--- src/rtl/vga_timing.sv ---
`default_nettype none
// ============================================================================
//  Module   : vga_timing
//  Purpose  : VGA raster timing generator. Divides clk by two to form the
//             pixel clock, runs the x/y raster counters on the falling edge
//             of that pixel clock, and produces registered sync, blanking
//             and line/frame start strobes aligned with the counters.
//  Revision : 1.0  initial release
// ============================================================================
module vga_timing #(
  parameter int H_VIS  = 640,
  parameter int H_FP   = 16,
  parameter int H_SYNC = 96,
  parameter int H_BP   = 48,
  parameter int V_VIS  = 480,
  parameter int V_FP   = 10,
  parameter int V_SYNC = 2,
  parameter int V_BP   = 33
) (
  input  logic       clk,
  input  logic       rst_n,
  output logic       vgaclk,
  output logic [9:0] x,
  output logic [9:0] y,
  output logic       hsync_n,
  output logic       vsync_n,
  output logic       blank_n,
  output logic       line_start,
  output logic       frame_start
);

  localparam int H_TOT = H_VIS + H_FP + H_SYNC + H_BP;
  localparam int V_TOT = V_VIS + V_FP + V_SYNC + V_BP;

  // 10-bit versions of the boundaries so every compare is width-matched
  localparam logic [9:0] H_LAST      = 10'(H_TOT - 1);
  localparam logic [9:0] V_LAST      = 10'(V_TOT - 1);
  localparam logic [9:0] H_VIS_W     = 10'(H_VIS);
  localparam logic [9:0] V_VIS_W     = 10'(V_VIS);
  localparam logic [9:0] H_SYNC_BEG  = 10'(H_VIS + H_FP);
  localparam logic [9:0] H_SYNC_END  = 10'(H_VIS + H_FP + H_SYNC);
  localparam logic [9:0] V_SYNC_BEG  = 10'(V_VIS + V_FP);
  localparam logic [9:0] V_SYNC_END  = 10'(V_VIS + V_FP + V_SYNC);

  logic       p;
  logic [9:0] x_next;
  logic [9:0] y_next;
  logic       hsync_n_next;
  logic       vsync_n_next;
  logic       blank_n_next;
  logic       line_start_next;
  logic       frame_start_next;

  // The pixel clock is the phase flop itself, so it is glitch-free.
  assign vgaclk = p;

  // Phase flop: toggles every clk edge; p==1 marks the next edge as an advance edge.
  always_ff @(posedge clk or negedge rst_n) begin
    if (!rst_n) begin
      p <= 1'b0;
    end else begin
      p <= ~p;
    end
  end

  // Next raster position and the decodes of that position, so the registered
  // outputs line up with x/y on the same advance edge.
  always_comb begin
    x_next = x;
    y_next = y;
    if (x == H_LAST) begin
      x_next = '0;
      y_next = (y == V_LAST) ? '0 : y + 10'd1;
    end else begin
      x_next = x + 10'd1;
    end
    blank_n_next     = (x_next < H_VIS_W) && (y_next < V_VIS_W);
    hsync_n_next     = !((x_next >= H_SYNC_BEG) && (x_next < H_SYNC_END));
    vsync_n_next     = !((y_next >= V_SYNC_BEG) && (y_next < V_SYNC_END));
    line_start_next  = (x_next == 10'd0);
    frame_start_next = (x_next == 10'd0) && (y_next == 10'd0);
  end

  // Raster registers: reset parks the beam on the last pixel of the frame so
  // the first advance edge after release lands on (0,0).
  always_ff @(posedge clk or negedge rst_n) begin
    if (!rst_n) begin
      x           <= H_LAST;
      y           <= V_LAST;
      hsync_n     <= 1'b1;
      vsync_n     <= 1'b1;
      blank_n     <= 1'b0;
      line_start  <= 1'b0;
      frame_start <= 1'b0;
    end else if (p) begin
      x           <= x_next;
      y           <= y_next;
      hsync_n     <= hsync_n_next;
      vsync_n     <= vsync_n_next;
      blank_n     <= blank_n_next;
      line_start  <= line_start_next;
      frame_start <= frame_start_next;
    end
  end

endmodule
`default_nettype wire

--- config.mk ---
export PLATFORM = asap7
export DESIGN_NAME = vga_timing
export DESIGN_NICKNAME = d
export VERILOG_FILES = /design/src/rtl/vga_timing.sv
export SDC_FILE = /design/constraint.sdc
export NUM_CORES = 1
export LEC_CHECK = 0
export ABC_AREA = 1
export BUFFER_PORTS_ARGS = -buffer_cell BUFx2_ASAP7_75t_R
export CELL_PAD_IN_SITES_DETAIL_PLACEMENT = 1
export CELL_PAD_IN_SITES_GLOBAL_PLACEMENT = 1
export CORE_MARGIN = 1.5
export CORE_UTILIZATION = 52
export CORNER = WC
export CTS_BUF_LIST = BUFx4_ASAP7_75t_R BUFx8_ASAP7_75t_R
export DETAILED_ROUTE_END_ITERATION = 10
export PLACE_DENSITY = 0.95
export SYNTH_ARGS = -nofsm -noshare
export SYNTH_HDL_FRONTEND = slang
export SYNTH_SLANG_ARGS = --single-unit
--- constraint.sdc ---
# times in ps, capacitances in fF
create_clock -name clk -period 1187 [get_ports clk]
set_clock_uncertainty 10 [all_clocks]
set_input_delay 0 -clock clk [delete_from_list [all_inputs] [get_ports clk]]
set_output_delay 0 -clock clk [all_outputs]
set_load 5 [all_outputs]
==> impl_metrics.tcl, run 1 <==
set metrics [dict create \
    status "finished, final reports clean" \
    place_inst 340 \
    via_count 2075 \
    yosys.area.top_type "DFFASRHQNx1" \
    synth_area_leaders "DFFASRHQNx1, NOR2x1, NAND2x1" \
    setup_viol 0 \
    power.switching_w 0.00000727 \
    syn2layout_area_growth_pct 12.7 \
    hold_class "input port to asynchronous set/reset pin" \
    pwr-share-seq_pct 51.7 \
    setup_tns_ps 0 \
    cp.required_ps 1230 \
    yosysSeqAreaShare_pct 31.4 \
    utilization_pct 60.6 \
    die_y_um 10.8 \
    synth_ff_type "DFFASRHQNx1" \
    critPathKind "register to register" \
    rsz0062_at_grt "false" \
    end_kind "register" \
    postCtsResizedCells 0 \
    clockRootBuffer "BUFx4" \
    fin_ws_ps 679 \
    slew_viol_final 0 \
    postCtsHoldBufs 3 \
    layout-drive-gt1-share_pct 26.5 \
    grt_overflow_total 0 \
    fp-row-count 28 \
    yosysTopAreaCellShare_pct 31.4 \
    cts_made_buffers 3 \
    crit_fanout 7 \
    fill_cells 471 \
    drv_cap 0 \
    drtAntennaViolNets 0 \
    netlist_area_um2 31.4 \
    cts_tree "built" \
    grt_pass1_wl_um 988 \
    finalNonFillerCells 347 \
    p_sw_share_pct 30.1 \
    htreeDepth 1 \
    post_synth_inst_count 246 \
    p_int_w 0.0000164 \
    avgSynthCellArea_um2 0.128 \
    coreArea_um2 58.4 \
    viasPerCell 5.98 \
    cp_slowest_cell "DFFASRHQNx1" \
    io_buffers 27 \
    hold_viol_final 0 \
    yosysWarnings 1 \
    wirelength_um 612 \
    dieArea_um2 116 \
    clock-sinks 26 \
    track_usage_pct 6.78 \
    cp_top_family "simple AND/OR/NAND/NOR gates" \
    leakage_nw 426 \
    die_x_um 10.8 \
    multi_input_area_um2 18.4 \
    path_buf_inv 1 \
    clkTransAtPathRegs_ps 45 \
    power_density_nw_per_um2 682 \
    num-nets-final 294 \
    start_util_pct 53.8 \
    dp_slack_ps 681 \
    drtIter0Drc 27 \
    insertion_delay_ps 80 \
    synth_seq_cells 26 \
    hpwl_um 490 \
    grt_pass1_vias 2035 \
    relSlewSlack_pct 27.0 \
    max_stage_delay_ps 154 \
    start_kind "register" \
    clockBufferDepth 2 \
    crit_chain "NAND2x2, NOR2x1, NAND2x1, NOR2x2, AOI21x1, NAND2x1, INVx1, NOR2x1, NOR2x1, NAND2x1, OAI21x1" \
    fin_crit_sh_pct 42.8 \
    drc 0 \
    power_frac_comb_pct 5.8 \
    place_congestion 0.521 \
    ir_drop_uv 341 \
    seqCellArea_um2 9.86 \
    p_total_w 0.0000241 \
    first_pass_iters 2 \
    worstPathArrival_ps 551 \
    worst_pin_slew_ps 234 \
    min_period_ps 508 \
    synth-async-reset-ratio_pct 100 \
    post-cts-setup-buffer-count 0 \
    grt_max_degree 33 \
    wire_per_inst_um 1.76 \
    synthDistinctLibCells 27 \
    ios 28 \
    diodes 0 \
    fmax_mhz 1970 \
    clkPwrFrac_pct 42.5 \
]
[through the flow]
step / area, um2 / hold slack (ps)
6_report: 35.4 / 7.95
4_1_cts: 35.4 / 10.3
5_1_grt: 35.4 / 13.0
3_3_place_gp: 34.8 / 37.7
2_1_floorplan: 32.5 / -52.8
3_5_place_dp: 34.8 / 37.2
[cells by family after synthesis]
family | synth area share, %
AOI/OAI and AO/OA | 14.9
xor gates and xnor gates | 6.78
buffers and inverters | 9.89
DFF | 31.4
other | 0.139
and+or+nand+nor | 36.9
[tightest hold or removal path, stage by stage]
cell	delay [ps]
BUFx2	19
BUFx2	23
BUFx2	23
BUFx2	92
[state kept, by name (all words and copies together) (netlist names)]
| signal | cells |
|---|---|
| frame_start | 1 |
| y | 10 |
| x | 10 |
| vsync_n | 1 |
| hsync_n | 1 |
| line_start | 1 |
| blank_n | 1 |
| vgaclk | 1 |
[worst paths after layout]
path                                   startpoint  cells past startpoint                endpoint  slack [ps]
max in group asynchronous                   rst_n                      4        y[2]$_DFFE_PN1P_        1051
min reg2reg                line_start$_DFFE_PN0P_                      1  line_start$_DFFE_PN0P_          77
max reg2reg                      x[7]$_DFFE_PN0P_                     11     blank_n$_DFFE_PN0P_         679
min in group clk           line_start$_DFFE_PN0P_                      1  line_start$_DFFE_PN0P_          77
min                                         rst_n                      4        x[6]$_DFFE_PN0P_           8
max                              x[7]$_DFFE_PN0P_                     11     blank_n$_DFFE_PN0P_         679
[power by group through the flow]
stage | sequential, W | combinational, W | clock (W)
after floorplan | 0.0000129 | 0.000000726 | 0
after global placement | 0.0000129 | 0.00000124 | 0
after detailed placement | 0.0000129 | 0.00000124 | 0
after CTS | 0.0000125 | 0.00000138 | 0.0000104
after global routing | 0.0000125 | 0.00000150 | 0.0000109
final | 0.0000125 | 0.00000141 | 0.0000103
[layout make-up]
cell class,instances,share of cell area (%)
Sequential cell,26,27.9
Tie cell,26,3.21
Clock buffer,3,0.865
Multi-Input combinational cell,167,52.0
Timing Repair Buffer,30,6.18
Inverter,38,5.11
Clock inverter,1,0.206
Tap cell,56,4.61
[synthesized netlist by cell type, types with 5 or more instances]
cell type     n
AO21x1       19
NAND3x1       5
AND3x1        5
NAND2x1      31
DFFASRHQNx1  26
AND2x2        9
BUFx3         5
NOR2x2        5
INVx1        32
BUFx2         6
AOI21x1       9
OAI21x1      15
XOR2x2       10
NOR2x1       34
[per-layer routing]
layer | track usage [%] | wire [um] | part of all wire (%) | up-vias
M1 | - | - | - | 813
M2 | 13.8 | 226 | 37 | 1173
M3 | 15.5 | 334 | 55 | 71
M4 | 2.00 | 39 | 6.4 | 18
M5 | 1.25 | 12 | 2.0 | 0
M6 | 0 | 0 | 0 | 0
M7 | 0 | 0 | 0 | -
[layout by cell type (no fill, tap or decap), types with 2 or more instances in the layout]
master,netlist,routed
OR3x1,2,2
XOR2x1,3,3
XOR2x2,10,10
INVx3,3,4
NAND3x1,5,5
AO21x1,19,19
NOR2x2,5,5
AND3x1,5,5
OA21x2,2,2
INVx1,32,31
TIEHIx1,1,26
NOR3x1,4,4
NAND2x2,4,4
AOI21x1,9,9
NOR2x1,34,34
INVx2,3,4
DFFASRHQNx1,26,26
OAI21x1,15,15
AND2x2,9,9
OR2x2,2,2
NAND3x2,3,3
NAND2x1,31,31
AND4x1,4,4
BUFx2,6,30
BUFx4,0,3
No activity file was read; power rests on OpenSTA's default activity.
==> run 2, diff against run 1 <==
Settings changed: ABC_AREA 1 to 0, CORE_UTILIZATION 52 to 42, PLACE_DENSITY 0.95 to 0.86.
Clock period 1187 ps to 451 ps, I/O delays scaled along.
==> run 2 against run 1 <==
The flow now finishes with violations (negative setup slack). First-iteration DRC count grew 81%. Sequential cell count is the same. Cell count shrank 11%. Total power grew to 2.6 times the previous value. Clock power grew to 2.6 times the previous value.
==> impl_metrics.tcl, run 2 <==
set metrics [dict create \
    layout-drive-gt1-share_pct 41.0 \
    synthDistinctLibCells 31 \
    layout_commonest_cell "BUFx2" \
    netlist_area_um2 23.2 \
    worstPathArrival_ps 524 \
    wirelength_um 514 \
    synthTopCellsByCount "INVx1, DFFASRHQNx1, OR3x1" \
    drc 0 \
    place_inst 300 \
    cts_tree "built" \
    min_period_ps 481 \
    wl_m3_um 265 \
    crit_fanout 4 \
    grt_pass1_vias 1777 \
    reg_top3 "x x10, y x10" \
    critPathKind "register to register" \
    drtIter0Drc 49 \
    htreeDepth 1 \
    ir_drop_uv 1040 \
    viasPerCell 5.89 \
    wire_per_inst_um 1.66 \
    post_synth_inst_count 171 \
    track_usage_pct 5.96 \
    finalNonFillerCells 310 \
    diodes 0 \
    grt_overflow_total 0 \
    drtAntennaViolNets 0 \
    clockBufferDepth 2 \
    io_buffers 27 \
    start_kind "register" \
    yosysSeqAreaShare_pct 42.5 \
    synth_ff_type "DFFASRHQNx1" \
    reg2reg_to "frame_start$_DFFE_PN0P_" \
    reg2reg_slack_ps -30 \
    crit_chain "OR5x1, OR5x1, OR3x1, OA211x2, AOI21x1, AO32x1" \
    status "finished with violations" \
    hold_class "input port to asynchronous set/reset pin" \
    drv_cap 0 \
    slew_viol_final 0 \
    num-nets-final 259 \
    yosysWarnings 1 \
    hold_slack_ps 7.35 \
    max_stage_delay_ps 100 \
    fp-row-count 27 \
    power_density_nw_per_um2 2070 \
    grt_pass1_wl_um 858 \
    leakage_nw 394 \
    die_x_um 10.4 \
    hold_viol_final 0 \
    final_cell_mix "BUFx2, INVx1, DFFASRHQNx1, TIEHIx1" \
    setup_tns_ps -105 \
    clock-sinks 26 \
    cp.required_ps 495 \
    end_kind "register" \
    fin_ws_ps -29.7 \
    yosysTopAreaCellShare_pct 42.5 \
    via_count 1827 \
    ios 28 \
    place_congestion 0.508 \
    yosys.area.top_type "DFFASRHQNx1" \
    coreArea_um2 53.9 \
    r2r-start "x[3]$_DFFE_PN1P_" \
    synth_most_common_cell "INVx1" \
    setup_viol 7 \
    insertion_delay_ps 78 \
    dr_wl_m4_um 33 \
    relSlewSlack_pct 35.5 \
    violations "negative setup slack" \
    clkTransAtPathRegs_ps 43 \
    synth_area_leaders "DFFASRHQNx1, INVx1, XNOR2x2" \
    hpwl_um 409 \
    dieArea_um2 109 \
    clockRootBuffer "BUFx4" \
    synth_seq_cells 26 \
    fmax_mhz 2080 \
    start_util_pct 43.0 \
    worst_pin_slew_ps 206 \
    syn2layout_area_growth_pct 30.7 \
    cp_slowest_cell "DFFASRHQNx1" \
    cp_common_cell "OR5x1" \
    grt_max_degree 27 \
    cts_made_buffers 3 \
    rsz0062_at_grt "true" \
    die_y_um 10.4 \
    m2_length_um 201 \
    first_pass_iters 3 \
    fin_crit_sh_pct 107 \
    rr_worst_depth 6 \
    avgSynthCellArea_um2 0.136 \
    synth-async-reset-ratio_pct 100 \
]
==> run 2: layer usage <==
metal | up-vias | share of wire, % | global-route usage, %
M5 | 0 | 2.5 | 1.67
M1 | 710 | - | -
M7 | - | 0 | 0
M4 | 16 | 6.4 | 0.955
M3 | 82 | 52 | 12.9
M6 | 0 | 0 | 0
M2 | 1019 | 39 | 13.1
==> run 2: worst max-delay path, delay by kind of cell, from the launching register on <==
family | cells | cell delay (ps)
simple gates | 3 | 225
compound gates | 3 | 120
flops | 1 | 100
==> run 2: timing repair <==
| item | in CTS | in global routing |
|---|---|---|
| pin swaps | 2 | 1 |
| resized for setup | 1 | 2 |
| endpoints found under the hold margin | 26 | 0 |
| setup buffers | 1 | 2 |
| hold buffers | 3 | 0 |
| endpoints found under the setup margin | 7 | 9 |
==> run 2: worst max path at each step <==
| stage | from | end | slack [ps] | cells after the start |
|---|---|---|---|---|
| finish | x[3]$_DFFE_PN1P_ | frame_start$_DFFE_PN0P_ | -30 | 6 |
| global route | x[3]$_DFFE_PN1P_ | frame_start$_DFFE_PN0P_ | -42 | 6 |
| CTS | x[3]$_DFFE_PN1P_ | frame_start$_DFFE_PN0P_ | -29 | 6 |
| detailed placement | x[4]$_DFFE_PN1P_ | vsync_n$_DFFE_PN1P_ | -28 | 7 |
| global placement | x[4]$_DFFE_PN1P_ | frame_start$_DFFE_PN0P_ | -17 | 6 |
| floorplan | x[3]$_DFFE_PN1P_ | frame_start$_DFFE_PN0P_ | -96 | 8 |
==> run 2: kinds of logic after synthesis <==
family,after synthesis,share of synthesized area (%)
compound gates,34,16.0
xor+xnor,9,6.28
buf+inv,38,8.92
flops,26,42.5
other cells,1,0.188
simple gates,63,26.2
==> run 2: report_power, final <==
part / internal (W) / total, W / switching (W)
sequential: 0.0000327 / 0.0000327 / 0
combinational: 0.000000352 / 0.00000305 / 0.00000236
clock: 0.0000102 / 0.0000271 / 0.0000168
total: 0.0000432 / 0.0000628 / 0.0000192
==> run 2: layout make-up <==
cell class / count / area (um2)
well taps: 54 / 1.57
clock buffers: 3 / 0.306
clock inverters: 1 / 0.0729
tie cells: 26 / 1.14
flip-flops and latches: 26 / 9.86
repair buffers: 66 / 4.84
inverters: 28 / 1.22
fillers: 420 / 23.6
multi-input cells: 106 / 11.3
==> run 2: per-stage QoR <==
stage | area [um2] | setup slack [ps] | util [%] | power, W
3_5_place_dp | 29.4 | -27.8 | 54.6 | 0.0000364
4_1_cts | 30.1 | -29.0 | 55.8 | 0.0000627
6_report | 30.3 | -29.7 | 56.2 | 0.0000628
3_3_place_gp | 29.4 | -17.1 | 54.6 | 0.0000364
2_1_floorplan | 24.3 | -95.9 | - | 0.0000351
5_1_grt | 30.3 | -42.2 | 56.2 | 0.0000645
